`config.mk`:
```
export PLATFORM = asap7
export DESIGN_NAME = bus_rr_arbiter
export DESIGN_NICKNAME = d
export VERILOG_FILES = /design/src/rtl/bus_rr_arbiter.sv
export SDC_FILE = /design/constraint.sdc
export NUM_CORES = 1
export LEC_CHECK = 0
export ABC_AREA = 1
export BUFFER_PORTS_ARGS = -buffer_cell BUFx2_ASAP7_75t_R
export CORE_ASPECT_RATIO = 1.4
export CORE_MARGIN = 1
export CORE_UTILIZATION = 35
export CORNER = BC
export DETAILED_ROUTE_END_ITERATION = 10
export PLACE_DENSITY = 0.57
export SETUP_SLACK_MARGIN = 40.0
export SLEW_MARGIN = 20
export SYNTH_ARGS = -nofsm -noshare
export SYNTH_HDL_FRONTEND = slang
export SYNTH_SLANG_ARGS = --single-unit
```
`constraint.sdc`:
```
# times in ps, capacitances in fF
create_clock -name clk -period 240 [get_ports clk]
set_clock_uncertainty 15 [all_clocks]
set_input_delay 48 -clock clk [delete_from_list [all_inputs] [get_ports clk]]
set_output_delay 48 -clock clk [all_outputs]
set_load 1 [all_outputs]
```
`src/rtl/bus_rr_arbiter.sv`:
```
// bus_rr_arbiter
//   Shares one registered DW-bit data/valid bus between NREQ producers.
//   A round-robin pointer chooses the next owner. The owner may stream
//   up to MAX_BURST consecutive beats while other requesters wait.
//   Arbitration takes one idle cycle. Beats already held in the output
//   register still drain to the sink after the grant is released.
//
// Ports
//   clk        rising-edge clock
//   rst        asynchronous reset, active-low (0 = reset)
//   req_valid  per-requester beat available
//   req_data   per-requester beat, requester i at [i*DW +: DW]
//   req_ready  per-requester accept strobe (combinational, owner only)
//   bus_data   registered shared-bus data
//   bus_valid  registered shared-bus valid
//   bus_ready  sink accepts bus_data this cycle
//   grant_id   current owner (meaningful while busy=1)
//   busy       arbiter is in the GRANT state
module bus_rr_arbiter #(
  parameter int NREQ      = 4,
  parameter int DW        = 8,
  parameter int MAX_BURST = 4
) (
  input  logic                    clk,
  input  logic                    rst,
  input  logic [NREQ-1:0]         req_valid,
  input  logic [NREQ*DW-1:0]      req_data,
  output logic [NREQ-1:0]         req_ready,
  output logic [DW-1:0]           bus_data,
  output logic                    bus_valid,
  input  logic                    bus_ready,
  output logic [$clog2(NREQ)-1:0] grant_id,
  output logic                    busy
);

  localparam int IW = $clog2(NREQ);
  localparam int CW = $clog2(MAX_BURST + 1);

  localparam logic [0:0]    ST_IDLE    = 1'b0;
  localparam logic [0:0]    ST_GRANT   = 1'b1;
  localparam logic [CW-1:0] BURST_LAST = CW'(MAX_BURST);
  localparam logic [IW-1:0] LAST_ID    = IW'(NREQ - 1);

  logic [0:0]    state_r, state_n;
  logic [IW-1:0] ptr_r, ptr_n;
  logic [IW-1:0] grant_r, grant_n;
  logic [CW-1:0] cnt_r, cnt_n;
  logic [CW-1:0] cnt_inc_s;
  logic [DW-1:0] bus_data_r, bus_data_n;
  logic          bus_valid_r, bus_valid_n;

  logic [NREQ-1:0] owner_oh_s;
  logic            busy_s;
  logic            can_load_s;
  logic            owner_valid_s;
  logic            accept_s;
  logic            others_s;
  logic [DW-1:0]   owner_data_s;
  logic            found_s;
  logic [IW-1:0]   winner_s;

  assign busy_s        = (state_r == ST_GRANT);
  assign can_load_s    = !bus_valid_r || bus_ready;
  assign owner_valid_s = req_valid[grant_r];
  assign accept_s      = busy_s && can_load_s && owner_valid_s;
  assign others_s      = |(req_valid & ~owner_oh_s);
  assign owner_data_s  = req_data[int'(grant_r)*DW +: DW];
  assign cnt_inc_s     = cnt_r + CW'(1);

  assign busy      = busy_s;
  assign grant_id  = grant_r;
  assign bus_data  = bus_data_r;
  assign bus_valid = bus_valid_r;

  // One-hot decode of the current owner
  always_comb begin
    owner_oh_s          = '0;
    owner_oh_s[grant_r] = 1'b1;
  end

  // Ready goes only to the owner, and only when the output register can take a beat
  always_comb begin
    if (busy_s && can_load_s) begin
      req_ready = owner_oh_s;
    end else begin
      req_ready = '0;
    end
  end

  // Round-robin search ptr+1, ptr+2, ... (mod NREQ); first valid requester wins
  always_comb begin
    int idx;
    found_s  = 1'b0;
    winner_s = '0;
    for (int k = 1; k <= NREQ; k++) begin
      idx      = (int'(ptr_r) + k >= NREQ) ? int'(ptr_r) + k - NREQ : int'(ptr_r) + k;
      winner_s = (!found_s && req_valid[idx]) ? IW'(idx) : winner_s;
      found_s  = found_s || req_valid[idx];
    end
  end

  // Arbitration FSM next-state: grant, burst counting and release
  always_comb begin
    state_n = state_r;
    ptr_n   = ptr_r;
    grant_n = grant_r;
    cnt_n   = cnt_r;
    case (state_r)
      ST_IDLE: begin
        if (found_s) begin
          state_n = ST_GRANT;
          grant_n = winner_s;
          cnt_n   = '0;
        end else begin
          state_n = ST_IDLE;
        end
      end
      ST_GRANT: begin
        if (!owner_valid_s) begin
          state_n = ST_IDLE;
          ptr_n   = grant_r;
          cnt_n   = '0;
        end else if (accept_s) begin
          if (cnt_inc_s == BURST_LAST) begin
            // Burst limit: hand over only if somebody else is waiting
            cnt_n = '0;
            if (others_s) begin
              state_n = ST_IDLE;
              ptr_n   = grant_r;
            end else begin
              state_n = ST_GRANT;
            end
          end else begin
            cnt_n = cnt_inc_s;
          end
        end else begin
          // Bus stalled: grant and count frozen
          cnt_n = cnt_r;
        end
      end
      default: begin
        state_n = ST_IDLE;
        ptr_n   = LAST_ID;
        grant_n = '0;
        cnt_n   = '0;
      end
    endcase
  end

  // Output register next-state: load on accept, empty when the sink drains it
  always_comb begin
    bus_data_n  = bus_data_r;
    bus_valid_n = bus_valid_r;
    if (accept_s) begin
      bus_data_n  = owner_data_s;
      bus_valid_n = 1'b1;
    end else if (bus_ready) begin
      bus_valid_n = 1'b0;
    end else begin
      bus_valid_n = bus_valid_r;
    end
  end

  // State registers with asynchronous active-low reset
  always_ff @(posedge clk or negedge rst) begin
    if (!rst) begin
      state_r     <= ST_IDLE;
      ptr_r       <= LAST_ID;
      grant_r     <= '0;
      cnt_r       <= '0;
      bus_data_r  <= '0;
      bus_valid_r <= 1'b0;
    end else begin
      state_r     <= state_n;
      ptr_r       <= ptr_n;
      grant_r     <= grant_n;
      cnt_r       <= cnt_n;
      bus_data_r  <= bus_data_n;
      bus_valid_r <= bus_valid_n;
    end
  end

endmodule

```
Word level (Yosys, flattened, before mapping)
Index checks and enable logic that the tools add are counted.

cells by class
  multiplexer cells = 42
  shift-type cells = 1
  bitwise operators = 3
  order comparisons = 10
  equality and inequality tests = 6
  reduce and logical (&&, ||, !) cells = 19
  add/sub/neg operators = 9

operators by type and width
  operator               number
  $ge 32x4->1 const B    4
  $lt 32x4->1 const B    4
  $mux 32                4
  $sub 32x4->32 const B  4
  $shiftx 32x6->8        1
  $mux 1                 17
  $mux 2                 8
  $mux 3                 4
  $bmux 1 s2             5
  $add 2x2->3 const B    2
  $logic_and 1x1->1      6
  $ne 2x1->1 const B     3
  $pmux 3 s2             1
  $add 2x3->4 const B    1
  $and 4x4->4            1
  $logic_not 1->1        4
  $logic_or 1x1->1       4
  $mux 4                 1
  $not 4->4              1
  $reduce_and 2->1       2
  $reduce_and 4->1       1
  $reduce_or 4->1        1
  $add 2x1->3 const B    1
  $add 3x1->3 const B    1
  9 further kinds        9

storage, ports and cells
  output and inout port bits = 16
  register bits after elaboration = 17
  word-level logic and storage cells = 96
  input bits = 39

Longest topological paths before layout
Gate-level depths: netlist of run 1.

  depth in word-level cells = 12
  gate-level depth with buffers = 9
  mapped depth without buffers = 9

Worst setup path after synthesis of run 1
No wires, ideal clock.

  path kind = reg2reg
  from = reg ptr_r[0]
  to = reg cnt_r[2]
  setup slack = 28.2 ps
  data arrival time = 181.6 ps
  required time = 209.8 ps
  clock period less this slack = 211.8 ps
  library setup time = 15.2 ps
  buffers on the path = 1
  stages on the path, launching flop included = 9
  cell sequence = DFFASRHQNx1 BUFx6f NAND2x2 AO21x1 OA21x2 INVx1 OAI21x1 NAND2x1 AOI21x1

on the way
  longest elaborated chain between the ends = 11
  elaborated cells on any way between the ends = 33
  classes of those cells = add/sub (8); order compare (4); eq/ne (1); mux (16); reduce/logical (4)

RTL lines
  item                                          line  source
  start, declared                               45    logic [IW-1:0] ptr_r, ptr_n;
  start signal, assigned                        175   ptr_r <= ptr_n;
  $add 2x1->3 or $add 2x2->3 (tied branches)    96    idx = (int'(ptr_r) + k >= NREQ) ? int'(ptr_r) + k - NREQ : int'(ptr_r) + k;
  $sub 32x4->32 or $ge 32x4->1 (tied branches)  96
  $mux 32                                       96
  $bmux 1 s2                                    98    found_s = found_s || req_valid[idx];
  $mux 1 (not written as such) (2 in a row)     98
  $logic_or 1x1->1 (2 in a row)                 98
  $logic_or 1x1->1 (*)                          98
  $ne 2x2->1 (no source line) (*)               n/a
  $reduce_and 2->1 (no source line) (*)         n/a
  end signal, assigned                          177   cnt_r <= cnt_n;
  end, declared                                 47    logic [CW-1:0] cnt_r, cnt_n;

Every way passes the cells marked *; elsewhere a longest branch is shown, timed or not. The select of a mux whose other input is x is not followed.
A chain may end at the register's enable or synchronous reset.

Worst setup path after layout of run 1
  from = reg grant_r[0], in the netlist grant_id[0]
  to = out req_ready[1]

on the way
  longest elaborated chain between the ends = 5
  elaborated cells on any way between the ends = 6
  classes of those cells = order compare (2); mux (3); reduce/logical (1)

RTL lines
  item                                                            line  source
  start, declared                                                 46    logic [IW-1:0] grant_r, grant_n;
  start signal, assigned                                          176   grant_r <= grant_n;
  $lt 2x3->1 (not written as such) or $ge 2x1->1 (tied branches)  78    owner_oh_s[grant_r] = 1'b1;
  $logic_and 1x1->1 (not written as such)                         78
  $mux 1 (not written as such)                                    78
  $demux 1 s2 (*)                                                 78
  $mux 4 (*)                                                      83    if (busy_s && can_load_s) begin
  end, declared                                                   28    output logic [NREQ-1:0] req_ready,

Every way passes the cells marked *; elsewhere a longest branch is shown, timed or not.

==> results of run 1 <==
[final timing paths]
| check | end | cells after the start | startpoint | slack, ps |
|---|---|---|---|---|
| max | req_ready[1] | 5 | grant_id[0] | 16 |
| min | bus_valid | 1 | rst | 3 |
| max reg2reg | cnt_r[2] | 9 | ptr_r[0] | 18 |
| min reg2reg | cnt_r[2] | 1 | cnt_r[2] | 22 |
| max in group asynchronous | ptr_r[0] | 1 | rst | 172 |
| min in group clk | bus_valid | 2 | bus_ready | 4 |
[worst reg2reg max path, stage delays in order (launching register included)]
cell and delay, ps:
DFFASRHQNx1_ASAP7_75t_R 60, INVx2_ASAP7_75t_R 21, BUFx3_ASAP7_75t_R 19, NOR2x1_ASAP7_75t_R 8
OAI21x1_ASAP7_75t_R 8, NAND2x1_ASAP7_75t_R 18, NAND3x2_ASAP7_75t_R 10, OAI21x1_ASAP7_75t_R 29
NAND2x1_ASAP7_75t_R 12, AOI21x1_ASAP7_75t_R 9
[cells in the mapped netlist, types with 3 or more instances]
master	number	area [µm²]
OA21x2_ASAP7_75t_R	12	1.22
AOI21x1_ASAP7_75t_R	5	0.583
NAND2x2_ASAP7_75t_R	3	0.437
AO22x1_ASAP7_75t_R	16	2.10
NAND2x1_ASAP7_75t_R	24	2.10
AO21x1_ASAP7_75t_R	14	1.22
BUFx2_ASAP7_75t_R	4	0.292
NOR2x1_ASAP7_75t_R	13	1.14
INVx1_ASAP7_75t_R	23	1.01
INVx2_ASAP7_75t_R	5	0.292
DFFASRHQNx1_ASAP7_75t_R	17	6.44
OAI21x1_ASAP7_75t_R	13	1.52
AND2x2_ASAP7_75t_R	11	0.962
[kinds of logic after synthesis]
kind of cell              Yosys count
AOI/OAI and AO/OA                  64
xor gates and xnor gates            3
buffers and inverters              35
other                               1
and+or+nand+nor                    58
DFF                                17
[power breakdown]
group          total (µW)  switching [µW]  leakage, µW  internal, µW
sequential            202            34.9      0.00190           167
combinational        1030             518       0.0168           513
clock                57.6            35.3     0.000174          22.3
total                1290             588       0.0189           703
[timing repair]
item | CTS | global route
gates resized for setup | 15 | 31
setup buffers | 18 | 9
endpoints found under the setup margin | 20 | 21
pin swaps | 15 | 28
cloned | 0 | 1
[routing by layer]
layer  vias to the layer above  global-route usage
M7                           -                   0
M6                           0                   0
M5                           0              0.0265
M4                          27             0.00867
M3                          87               0.158
M2                         989               0.136
M1                         772                   -
[flip-flops by register name, indices dropped and copies added (netlist names)]
signal,count
grant_id,2
ptr_r,2
bus_data,8
cnt_r,3
bus_valid,1
busy,1
[final cells by class]
class                      count  area (µm²)  share of cell area
multi-input combinational    126        14.6               0.439
timing repair buffer          88        7.86               0.237
inverter                      28        1.33              0.0399
tap                           68        1.98              0.0597
tie                           17       0.744              0.0224
sequential                    17        6.44               0.194
clock buffer                   4       0.292             0.00878
[per-stage QoR]
stage                     utilization  instance area (µm²)
after floorplan                     -                 22.8
after global placement          0.469                 28.6
after detailed placement        0.469                 28.6
after CTS                       0.511                 31.2
after global routing            0.545                 33.2
final                           0.545                 33.2
==> impl.org, run 1 <==
** Setup path
- In this design, the largest share of critical-path delay is due to flip-flops.
- Worst Path Class, Setup :: flip-flop to primary output
- For this run, the slowest stage of the critical path takes 56 ps.
- Dominant cell type by count on the critical path :: BUFx6f_ASAP7_75t_R
- In this run the worst path has a maximum fanout of 5.
- Ordered list of cells on the worst path :: BUFx3 > NOR2x2 > BUFx6f > AND2x4 > BUFx6f
- WP buf/inv :: 3
- Data arrival time of the critical path :: 161 ps
- Category of the worst setup path launch point :: flip-flop
- CP endpoint kind :: primary output
- CP required :: 177 ps
- Crit-path slowest cell :: DFFASRHQNx1_ASAP7_75t_R

** Status
- Status :: finished, final reports clean

** Clocking
- Clock transition at path regs :: 23 ps
- Hold buffer count at cts :: 0
- CTS placed an instance of BUFx2_ASAP7_75t_R at the clock tree root.
- H-tree lvl count :: 1
- TritonCTS Sinks :: 17
- The longest clock path from root to sink contains 2 buffers.
- At the later pin of the worst-skew pair, clock insertion delay measures 33 ps.
- Clock tree from TritonCTS :: built
- Counting the buffers created by CTS gives 3.

** Timing
- Adding up every negative setup slack in the final design gives 0 ps.
- Count of endpoints failing setup in the final report :: 0
- Setup repair after global routing could not meet its margin everywhere.
- Post-route fraction of the period consumed by the critical path :: 0.935
- For the finished layout, the period the worst path requires is 224 ps.
- Worst Slack Setup Final :: 15.7 ps
- The final-report hold violation count is 0.
- Worst hold slack across all endpoints :: 2.80 ps
- Pin slew with the least headroom to its limit :: 62.6 ps
- In this run the tightest slew margin relative to its limit is 0.804.
- FMAX :: 4460 MHz
- The number of slew-limit violations in the final report was 0.

** Floorplanning
- Initial Util :: 0.361
- The floorplan step defined a die boundary enclosing 99.0 µm².
- Number of rows created at floorplan :: 34
- The core region is 61.0 µm².
- In this run the vertical extent of the chip is 11.4 µm.
- Horizontal die dimension :: 8.70 µm
- Count of pins on the block boundary :: 55

** Worst hold path
- Class of the most critical hold timing path :: input pin to asynchronous set/reset pin

** Power
- Summed over all cells, the static leakage comes to 0.0189 µW.
- Power Dens Cells :: 38,900 nW/µm²
- The design draws 1290 µW.
- VDD sags by at most 5.86 mV.

** Route
- In the routed design, unresolved DRC markers number 0.
- Top metal layer carrying routed signals :: M5
- Summed over all nets, wire length on M4 after detailed routing comes to 24 µm.
- Wires add up to 539 µm.
- Number of nets still failing antenna checks after routing :: 0
- Number of violations reported at the end of detailed-routing iteration 0 :: 8
- After detailed routing, the number of vias per cell comes to 5.39.
- The first TritonRoute pass finished after 3 iterations.
- After detailed routing, the average wire length per cell comes to 1.55 µm.
- M3 WL post-DR :: 293 µm
- For this block, wires on M2 add up to 197 µm.
- For this block, the via count after detailed routing is 1,875.

** Place
- Worst slack after detailed placement :: 18.8 ps
- After detailed placement, the design holds a cell count of 316.
- Detailed placement finished with a half-perimeter wire length of 413 µm.
- In this run the tool buffered the top-level ports with 54 buffer cells.
- Routability-driven placement finished with a final weighted congestion of 0.539.

** Finish
- In the final design database the tool counted 320 nets.
- # fillers :: 372
- Final Non-Filler Cells :: 348
- 0 antenna diodes ended up in the layout.
- Most common cell after layout, fill and taps aside :: BUFx2_ASAP7_75t_R
- Layout Area Growth over Synthesis :: 51.0%
- Commonest cells after routing, fill and taps aside :: BUFx2_ASAP7_75t_R, BUFx3_ASAP7_75t_R, INVx1_ASAP7_75t_R
- In the final layout, the share of cells above drive strength 1 is 0.511.

** Synth
- Synthesized-area fraction occupied by ao, oa, aoi and oai cells :: 0.329
- After synthesis, the largest family of logic cells by area is compound AO/OA/AOI/OAI gates.
- Area share of xor/xnor cells in the synthesized design :: 0.0225
- Of the total synthesized cell area, the portion taken by full adders, half adders and majority gates is 0.
- The synthesized design contains 17 register bits.
- Sequential area share after synthesis :: 0.293
- Counting flops with an async set or reset pin after synthesis yields a share of 1.00.
- Primary FF master, synth :: DFFASRHQNx1_ASAP7_75t_R
- The average instance in the mapped netlist occupies 0.124 µm².
- The cell count after synthesis came out at 178.
- The cell area that synthesis handed to floorplanning was 22.0 µm².
- Synthesized-area fraction occupied by and/or/nand/nor cells :: 0.264
- Number of distinct library cells after synthesis :: 25
- For this run, the number of Yosys warnings is 1.

** Global route
- For this run, the total global-route usage over all layers was measured as 0.0685.
- Entering global routing, the biggest net connects 18 pins.
- The total overflow left after global routing is 0.
- The via count of the first global-routing pass was 1,876.
- The first global-routing pass estimated 863 µm of wire.

** Run
- Maxcap violations :: 0
Note: power is estimated with default switching activity, not from simulation.
==> run 2, diff against run 1 <==
Settings changed: ABC_AREA 1 to 0, PLACE_DENSITY 0.57 to default, PLACE_DENSITY_LB_ADDON from default to 0.2.
==> impl.org, run 2 <==
** Status
- Status :: finished, final reports clean

** Timing
- Max-slew violation total from the final report :: 0 (unchanged)
- Post-route fraction of the period consumed by the critical path :: 0.891 (-0.0433)
- Count of endpoints failing setup in the final report :: 0 (unchanged)
- The setup TNS after final layout came to 0 ps (unchanged).
- Unrepaired setup endpoints after global routing :: yes
- FMAX :: 4670 MHz (+4.9%)
- The shortest clock period the worst path allows after layout came to 214 ps (-10.4 ps).
- Slew headroom :: 0.789 (-0.0157)
- Number of hold violations in the final report :: 0 (unchanged)
- Pin slew with the least headroom to its limit :: 67.6 ps (+5.01 ps)

** Synth
- Main area contributors after synthesis :: DFFASRHQNx1_ASAP7_75t_R, OA211x2_ASAP7_75t_R, NAND2x1_ASAP7_75t_R
- Fraction of post-synthesis cell area in the top cell type by area :: 0.335 (+0.0424)
- Synthesized flop and latch total :: 17 (unchanged)
- Cell accounting for the most synthesized area :: DFFASRHQNx1_ASAP7_75t_R
- The share of synthesized flip-flops with an asynchronous set or reset came to 1.00 (unchanged).
- Synth warnings :: 1 (unchanged)
- The count of cell types in the netlist is 27 (+8.0%).
- Netlist area before placement :: 19.2 µm² (-13%)
- Most common cell in the netlist :: INVx1_ASAP7_75t_R
- The synthesized netlist cell count came to 162 (-9.0%).
- Sequential area share after synthesis :: 0.335 (+0.0424)
- Average cell area after synthesis :: 0.119 µm² (-4.0%)
- Primary FF master, synth :: DFFASRHQNx1_ASAP7_75t_R
- In the synthesized netlist, the cells that appear most often are INVx1_ASAP7_75t_R, NAND2x1_ASAP7_75t_R, OA211x2_ASAP7_75t_R, DFFASRHQNx1_ASAP7_75t_R, OR3x1_ASAP7_75t_R.

** Power
- The internal power contribution came to 521 µW (-26%).
- Peak supply drop :: 5.61 mV (-4.3%)
- Power consumption :: 889 µW (-31%)
- The clock power share came to 0.063 (+0.018).
- The net switching fraction of the power is 0.414 (-0.0413).
- The combinational power share was 0.688 (-0.111).
- Net Sw Power :: 368 µW (-37%)
- The power density over the cells came to 32,800 nW/µm² (-16%).
- The part of the total power dissipated in sequential elements came to 0.249 (+0.093).
- The leakage power figure was 0.0136 µW (-28%).

** Finish
- The share of layout cells above drive strength 1 is 0.441 (-0.0699).
- Commonest cells after routing, fill and taps aside :: BUFx2_ASAP7_75t_R, INVx1_ASAP7_75t_R, NAND2x1_ASAP7_75t_R
- Antenna diode count :: 0 (unchanged)
- The flip-flop count of the largest register, all copies and words added is 8 (unchanged).
- Leaving out fill and tap cells, the most frequent cell in the layout is BUFx2_ASAP7_75t_R.
- Compared with the post-synthesis result, the final layout area differs by 41.3%.
- Final nets :: 285 (-11%)

** Floorplanning
- Horizontal die dimension :: 8.26 µm (-5.0%)
- The site row count is 32 (-5.9%).
- The chip height came to 10.8 µm (-5.4%).
- Initial Util :: 0.358 (-0.00268)
- The number of ports placed on the die boundary came to 55 (unchanged).
- Floorplan core area :: 53.7 µm² (-12%)
- The overall die area is 89.0 µm² (-10%).

** Place
- The total of buffers placed on input and output ports is 54 (unchanged).
- Post-detailed-placement half-perimeter wirelength :: 370 µm (-11%)
- Weighted congestion reported at the end of routability-driven placement :: 0.541 (+0.37%)

** Route
- Number of nets still failing antenna checks after routing :: 0 (unchanged)
- DRC errors left :: 0 (unchanged)
- WL final :: 469 µm (-13%)
- The iteration-0 DRC count of the detailed router is 38 (+30).
- The detail-routed net length per standard cell came to 1.52 µm (-2.0%).
- Average vias per placed instance :: 5.64 (+4.7%)
- Total via count in the routed design :: 1,743 (-7.0%)
- Pre-Repair DR Iteration Count :: 3 (unchanged)

** Setup path
- Gate family responsible for the most delay along the worst path :: flip-flops
- Crit-path slowest cell :: DFFASRHQNx1_ASAP7_75t_R
- The worst register-to-register path begins at grant_id[1].
- The critical path in this run is classified as flip-flop to primary output.
- Category of the worst setup path launch point :: flip-flop
- CP endpoint kind :: primary output
- The signal on the critical path passes through BUFx3 > OR4x1 > INVx1 > BUFx2.
- The depth of the most critical reg-to-reg path is 6 (-3).
- Worst reg2reg setup slack :: 36 ps (+17 ps)
- The worst stage delay on the critical path is 51 ps (-5 ps).
- Data arrival time of the critical path :: 151 ps (-10 ps)
- Critical path peak fanout :: 5 (unchanged)
- Destination of the worst register-to-register timing path :: bus_data[4]
- The count of buffer and inverter cells on the critical path is 3 (unchanged).
- The critical path data required time is 177 ps (about the same).

** Run
- Maxcap violations :: 0 (unchanged)

** Global route
- The overall overflow remaining after global route is 0 (unchanged).
- Vias in the first global route :: 1,745 (-7.0%)
- Largest net degree at the start of global routing :: 33 (+15)
- The global-route wire length before repair is 757 µm (-12%).
- The global routing usage summed across all routing layers came to 0.0674 (-0.00115).

** Worst hold path
- The min-delay analysis places its worst path in the category input pin to asynchronous set/reset pin.

** Clocking
- Hold buffer count at cts :: 0 (unchanged)
- H-tree lvl count :: 1 (unchanged)
- The number of clock sinks is 17 (unchanged).
- Clock latency on the worst-skew pair :: 33 ps (about the same)
- The maximum buffer depth of the clock tree came to 2 (unchanged).
- The clock slew at the register clock pins of the worst setup and hold paths was 22 ps (about the same).
- Total clock buffers created by CTS :: 3 (unchanged)
- CTS placed an instance of BUFx2_ASAP7_75t_R at the clock tree root.
- TritonCTS built the clock tree.
## run 2: through the flow
stage	cells	utilization	hold WS (ps)	setup slack (ps)	area (µm²)
final	309	0.506	3.74	26.1	27.1
after global routing	309	0.506	4.13	20.7	27.1
after CTS	309	0.504	4.99	25.4	27.0
after detailed placement	294	0.475	23.2	11.5	25.5
after global placement	294	0.475	23.0	12.8	25.5
after floorplan	178	-	7.21	42.4	19.9
## run 2: timing repair
| action | 4_1_cts | 5_1_grt |
|---|---|---|
| gates resized for setup | 6 | 4 |
| pin swaps | 8 | 5 |
| setup endpoints to repair | 18 | 18 |
| setup buffers | 10 | 0 |
| cloned | 1 | 0 |
## run 2: cell type report
type,instances,area [µm²]
fill,316,26.5
multi-input combinational,99,10.3
sequential,17,6.44
timing repair buffer,71,5.76
tap,64,1.87
inverter,37,1.71
tie,17,0.744
clock buffer,4,0.292
## run 2: logic make-up (layout without fill, tap and decap cells)
kind of cell,count (synthesis),after routing,synth area share
flops,17,17,0.335
simple gates,51,52,0.237
other cells,1,17,0.00228
compound gates,47,47,0.294
buf+inv,46,112,0.131
## run 2: worst max path at each step
stage / from / to / slack, ps / cells after the start
after floorplan: grant_id[0] / bus_data[0] / 42 / 6
after global placement: req_valid[0] / bus_data[3] / 13 / 6
after detailed placement: req_valid[0] / bus_data[3] / 12 / 6
after global routing: grant_id[0] / req_ready[3] / 21 / 4
final: grant_id[0] / req_ready[3] / 26 / 4
after CTS: grant_id[0] / req_ready[3] / 25 / 4
## run 2: metal layers
metal / vias up / wire (µm) / part of all wire / track usage
M1: 698 / - / - / -
M2: 922 / 174 / 0.37 / 0.137
M3: 92 / 228 / 0.49 / 0.144
M4: 31 / 39 / 0.083 / 0.0193
M5: 0 / 26 / 0.055 / 0.0257
M6: 0 / 0 / 0 / 0
M7: - / 0 / 0 / 0
## run 2: power groups by stage
stage / clock network, µW / registers, µW / logic (µW)
after detailed placement: 0 / 235 / 527
after floorplan: 0 / 218 / 439
after CTS: 57.0 / 222 / 607
final: 56.2 / 221 / 612
after global routing: 59.9 / 226 / 639
after global placement: 0 / 235 / 527
## run 2: worst reg2reg max path: cells and delay by family, from the launching register on
family	cells	stage delay [ps]
simple gates	3	74
flops	1	49
compound gates	2	39
buf+inv	1	17
==> run 3, diff against run 2 <==
Settings changed: REMOVE_ABC_BUFFERS from default to 1.
==> impl.org, run 3 (synthesized netlist as in run 2, its figures left out) <==
** Floorplanning
- The chip height is 10.8 µm (unchanged).
- The core region area was 53.7 µm² (unchanged).
- Horizontal die dimension :: 8.26 µm (unchanged)
- Count of pins on the block boundary :: 55 (unchanged)
- The effective utilization at floorplan was 0.358 (unchanged).
- Number of rows created at floorplan :: 32 (unchanged)
- The overall die area came to 89.0 µm² (unchanged).

** Route
- Average vias per placed instance :: 5.60 (-0.81%)
- Detailed-routing wirelength on M2 :: 166 µm (-4.6%)
- The detailed-routed wire length on M3 was 235 µm (+3.1%).
- DRC errors left :: 0 (unchanged)
- Top metal layer carrying routed signals :: M5
- WL final :: 468 µm (-0.21%)
- Total via count in the routed design :: 1,796 (+3.0%)
- M4 wire len :: 40 µm (+2.6%)
- Number of nets still failing antenna checks after routing :: 0 (unchanged)
- Number of violations reported at the end of detailed-routing iteration 0 :: 48 (+26%)
- Pre-Repair DR Iteration Count :: 4 (+1)
- The detail-routed net length per standard cell is 1.46 µm (-3.9%).

** Clocking
- The tree is rooted in a BUFx2_ASAP7_75t_R.
- The clock slew at the register clock pins of the worst setup and hold paths is 25 ps (+3 ps).
- TritonCTS built the clock tree.
- Total clock buffers created by CTS :: 3 (unchanged)
- The quantity of hold-fixing buffers added after cts is 0 (unchanged).
- The number of H-tree branching levels is 1 (unchanged).
- The clock latency on the worst-skew pair was 34 ps (about the same).
- The maximum buffer depth of the clock tree came to 2 (unchanged).
- The number of clock sinks is 17 (unchanged).

** Finish
- The share of layout cells above drive strength 1 came to 0.471 (+0.0300).
- Final Non-Filler Cells :: 321 (+3.9%)
- The flip-flop count of the largest register, all copies and words added is 8 (unchanged).
- The final-stage net count came to 297 (+4.2%).
- In the layout the commonest cells are BUFx2_ASAP7_75t_R, INVx1_ASAP7_75t_R, BUFx3_ASAP7_75t_R.
- Most common cell after layout, fill and taps aside :: BUFx2_ASAP7_75t_R
- Antenna diode count :: 0 (unchanged)
- The share of the core filled with cells in the final layout is 0.527 (+0.0215).
- Layout Area Growth over Synthesis :: 47.3%

** Setup path
- Ordered list of cells on the worst path :: BUFx3 > OR4x1 > INVx1 > BUFx3
- The critical path data required time was 177 ps (about the same).
- STA classifies the critical path startpoint as a flip-flop.
- The worst setup path is of the flip-flop to primary output kind.
- By instance count, the cell type seen most on the critical path is BUFx3_ASAP7_75t_R.
- The worst setup path is captured at a primary output.
- Crit-path slowest cell :: DFFASRHQNx1_ASAP7_75t_R
- Data arrival time of the critical path :: 153 ps (+2 ps)
- Critical path peak fanout :: 4 (-1)
- The worst stage delay on the critical path was 53 ps (about the same).

** Timing
- Number of hold violations in the final report :: 0 (unchanged)
- Minimum period implied by the final worst setup slack :: 216 ps (+1.65 ps)
- The number of slew-limit violations in the final report came to 0 (unchanged).
- Post-route fraction of the period consumed by the critical path :: 0.898 (+0.00688)
- FMAX :: 4640 MHz (-0.77%)
- Pin slew with the least headroom to its limit :: 59.0 ps (-8.65 ps)
- Count of endpoints failing setup in the final report :: 0 (unchanged)
- The worst max-slew margin expressed relative to the limit was 0.816 (+0.0270).
- Setup repair after global routing could not meet its margin everywhere.
- Worst Slack Setup Final :: 24.4 ps (-1.65 ps)

** Global route
- The overall overflow remaining after global route came to 0 (unchanged).
- The global routing usage summed across all routing layers was 0.0682 (+0.000800).
- The global-route wire length before repair is 774 µm (+2.2%).
- Largest net degree at the start of global routing :: 18 (-45%)
- Vias in the first global route :: 1,778 (+1.9%)

** Place
- The total placed cells including tap cells is 295 (+0.34%).
- The total of buffers placed on input and output ports was 54 (unchanged).
- Worst slack after detailed placement :: 11.0 ps (-0.505 ps)
- The final weighted congestion of routability-driven global placement came to 0.553 (+2.2%).
- Post-detailed-placement half-perimeter wirelength :: 350 µm (-5.2%)

** Run
- Maxcap violations :: 0 (unchanged)

** Power
- The leakage power figure was 0.0146 µW (+7.6%).
- Power Dens Cells :: 33,600 nW/µm² (+2.7%)
- The largest vdd supply drop is 5.84 mV (+4.1%).

** Status
- The run finished with clean final reports.

** Worst hold path
- Class of the most critical hold timing path :: input pin to asynchronous set/reset pin
-- run 3: changes by cell type in the layout (fill, tap and decap cells not counted) --
| cell | delta |
|---|---|
| INVx2_ASAP7_75t_R | +1 |
| BUFx4f_ASAP7_75t_R | +1 |
| INVx3_ASAP7_75t_R | -1 |
| BUFx3_ASAP7_75t_R | +10 |
| BUFx6f_ASAP7_75t_R | +1 |
| BUFx2_ASAP7_75t_R | -1 |
| INVx4_ASAP7_75t_R | +1 |
| OR3x1_ASAP7_75t_R | -1 |
| OR3x2_ASAP7_75t_R | +1 |
-- run 3: final timing paths --
kind	slack [ps]	startpoint	to	cells after the start
max	24	grant_id[0]	req_ready[3]	4
min	2	rst	bus_data[4]	1
max reg2reg	28	grant_id[1]	bus_data[5]	6
min reg2reg	23	bus_data[3]	bus_data[3]	1
max in group asynchronous	177	rst	ptr_r[0]	1
min in group clk	5	bus_ready	bus_valid	2
-- run 3: cell type report --
cell class              count  area (µm²)
repair buffers             83        6.90
inverters                  37        1.69
tie cells                  17       0.744
clock buffers               3       0.219
flip-flops and latches     17        6.44
fillers                   316        25.4
multi-input cells          99        10.4
well taps                  64        1.87
clock inverters             1      0.0875
-- run 3: what timing repair did --
item                                   4_1_cts  5_1_grt
setup endpoints to repair                   20       20
endpoints found under the hold margin        0        0
pin swaps                                    8       10
setup buffers                               18        2
gates resized for setup                     12        1
cloned                                       2        0
-- run 3: critical path: cells and delay by family, from the launching register on --
kind | cells | cell delay [ps]
DFF | 1 | 53
buffers and inverters | 3 | 39
and+or+nand+nor | 1 | 26
-- run 3: where the power goes --
group          switching (µW)  total [µW]  internal [µW]  leakage [µW]
Sequential               45.4         221            176       0.00195
Combinational             303         673            370        0.0124
Clock                    38.2        57.9           19.7      0.000196
-- run 3: routing by layer --
| metal | global-route usage | vias up |
|---|---|---|
| M1 | - | 722 |
| M2 | 0.135 | 937 |
| M3 | 0.151 | 108 |
| M4 | 0.0189 | 29 |
| M5 | 0.0248 | 0 |
| M6 | 0 | 0 |
| M7 | 0 | - |
-- run 3: through the flow --
step           power, µW  area (µm²)  TNS, ps  hold WS (ps)
4_1_cts              943        28.1        0          2.37
6_report             952        28.3        0          1.53
3_5_place_dp         761        25.6        0          22.9
3_3_place_gp         760        25.6        0          23.0
5_1_grt              990        28.3        0          1.39
2_1_floorplan        626        19.1     -672          7.21
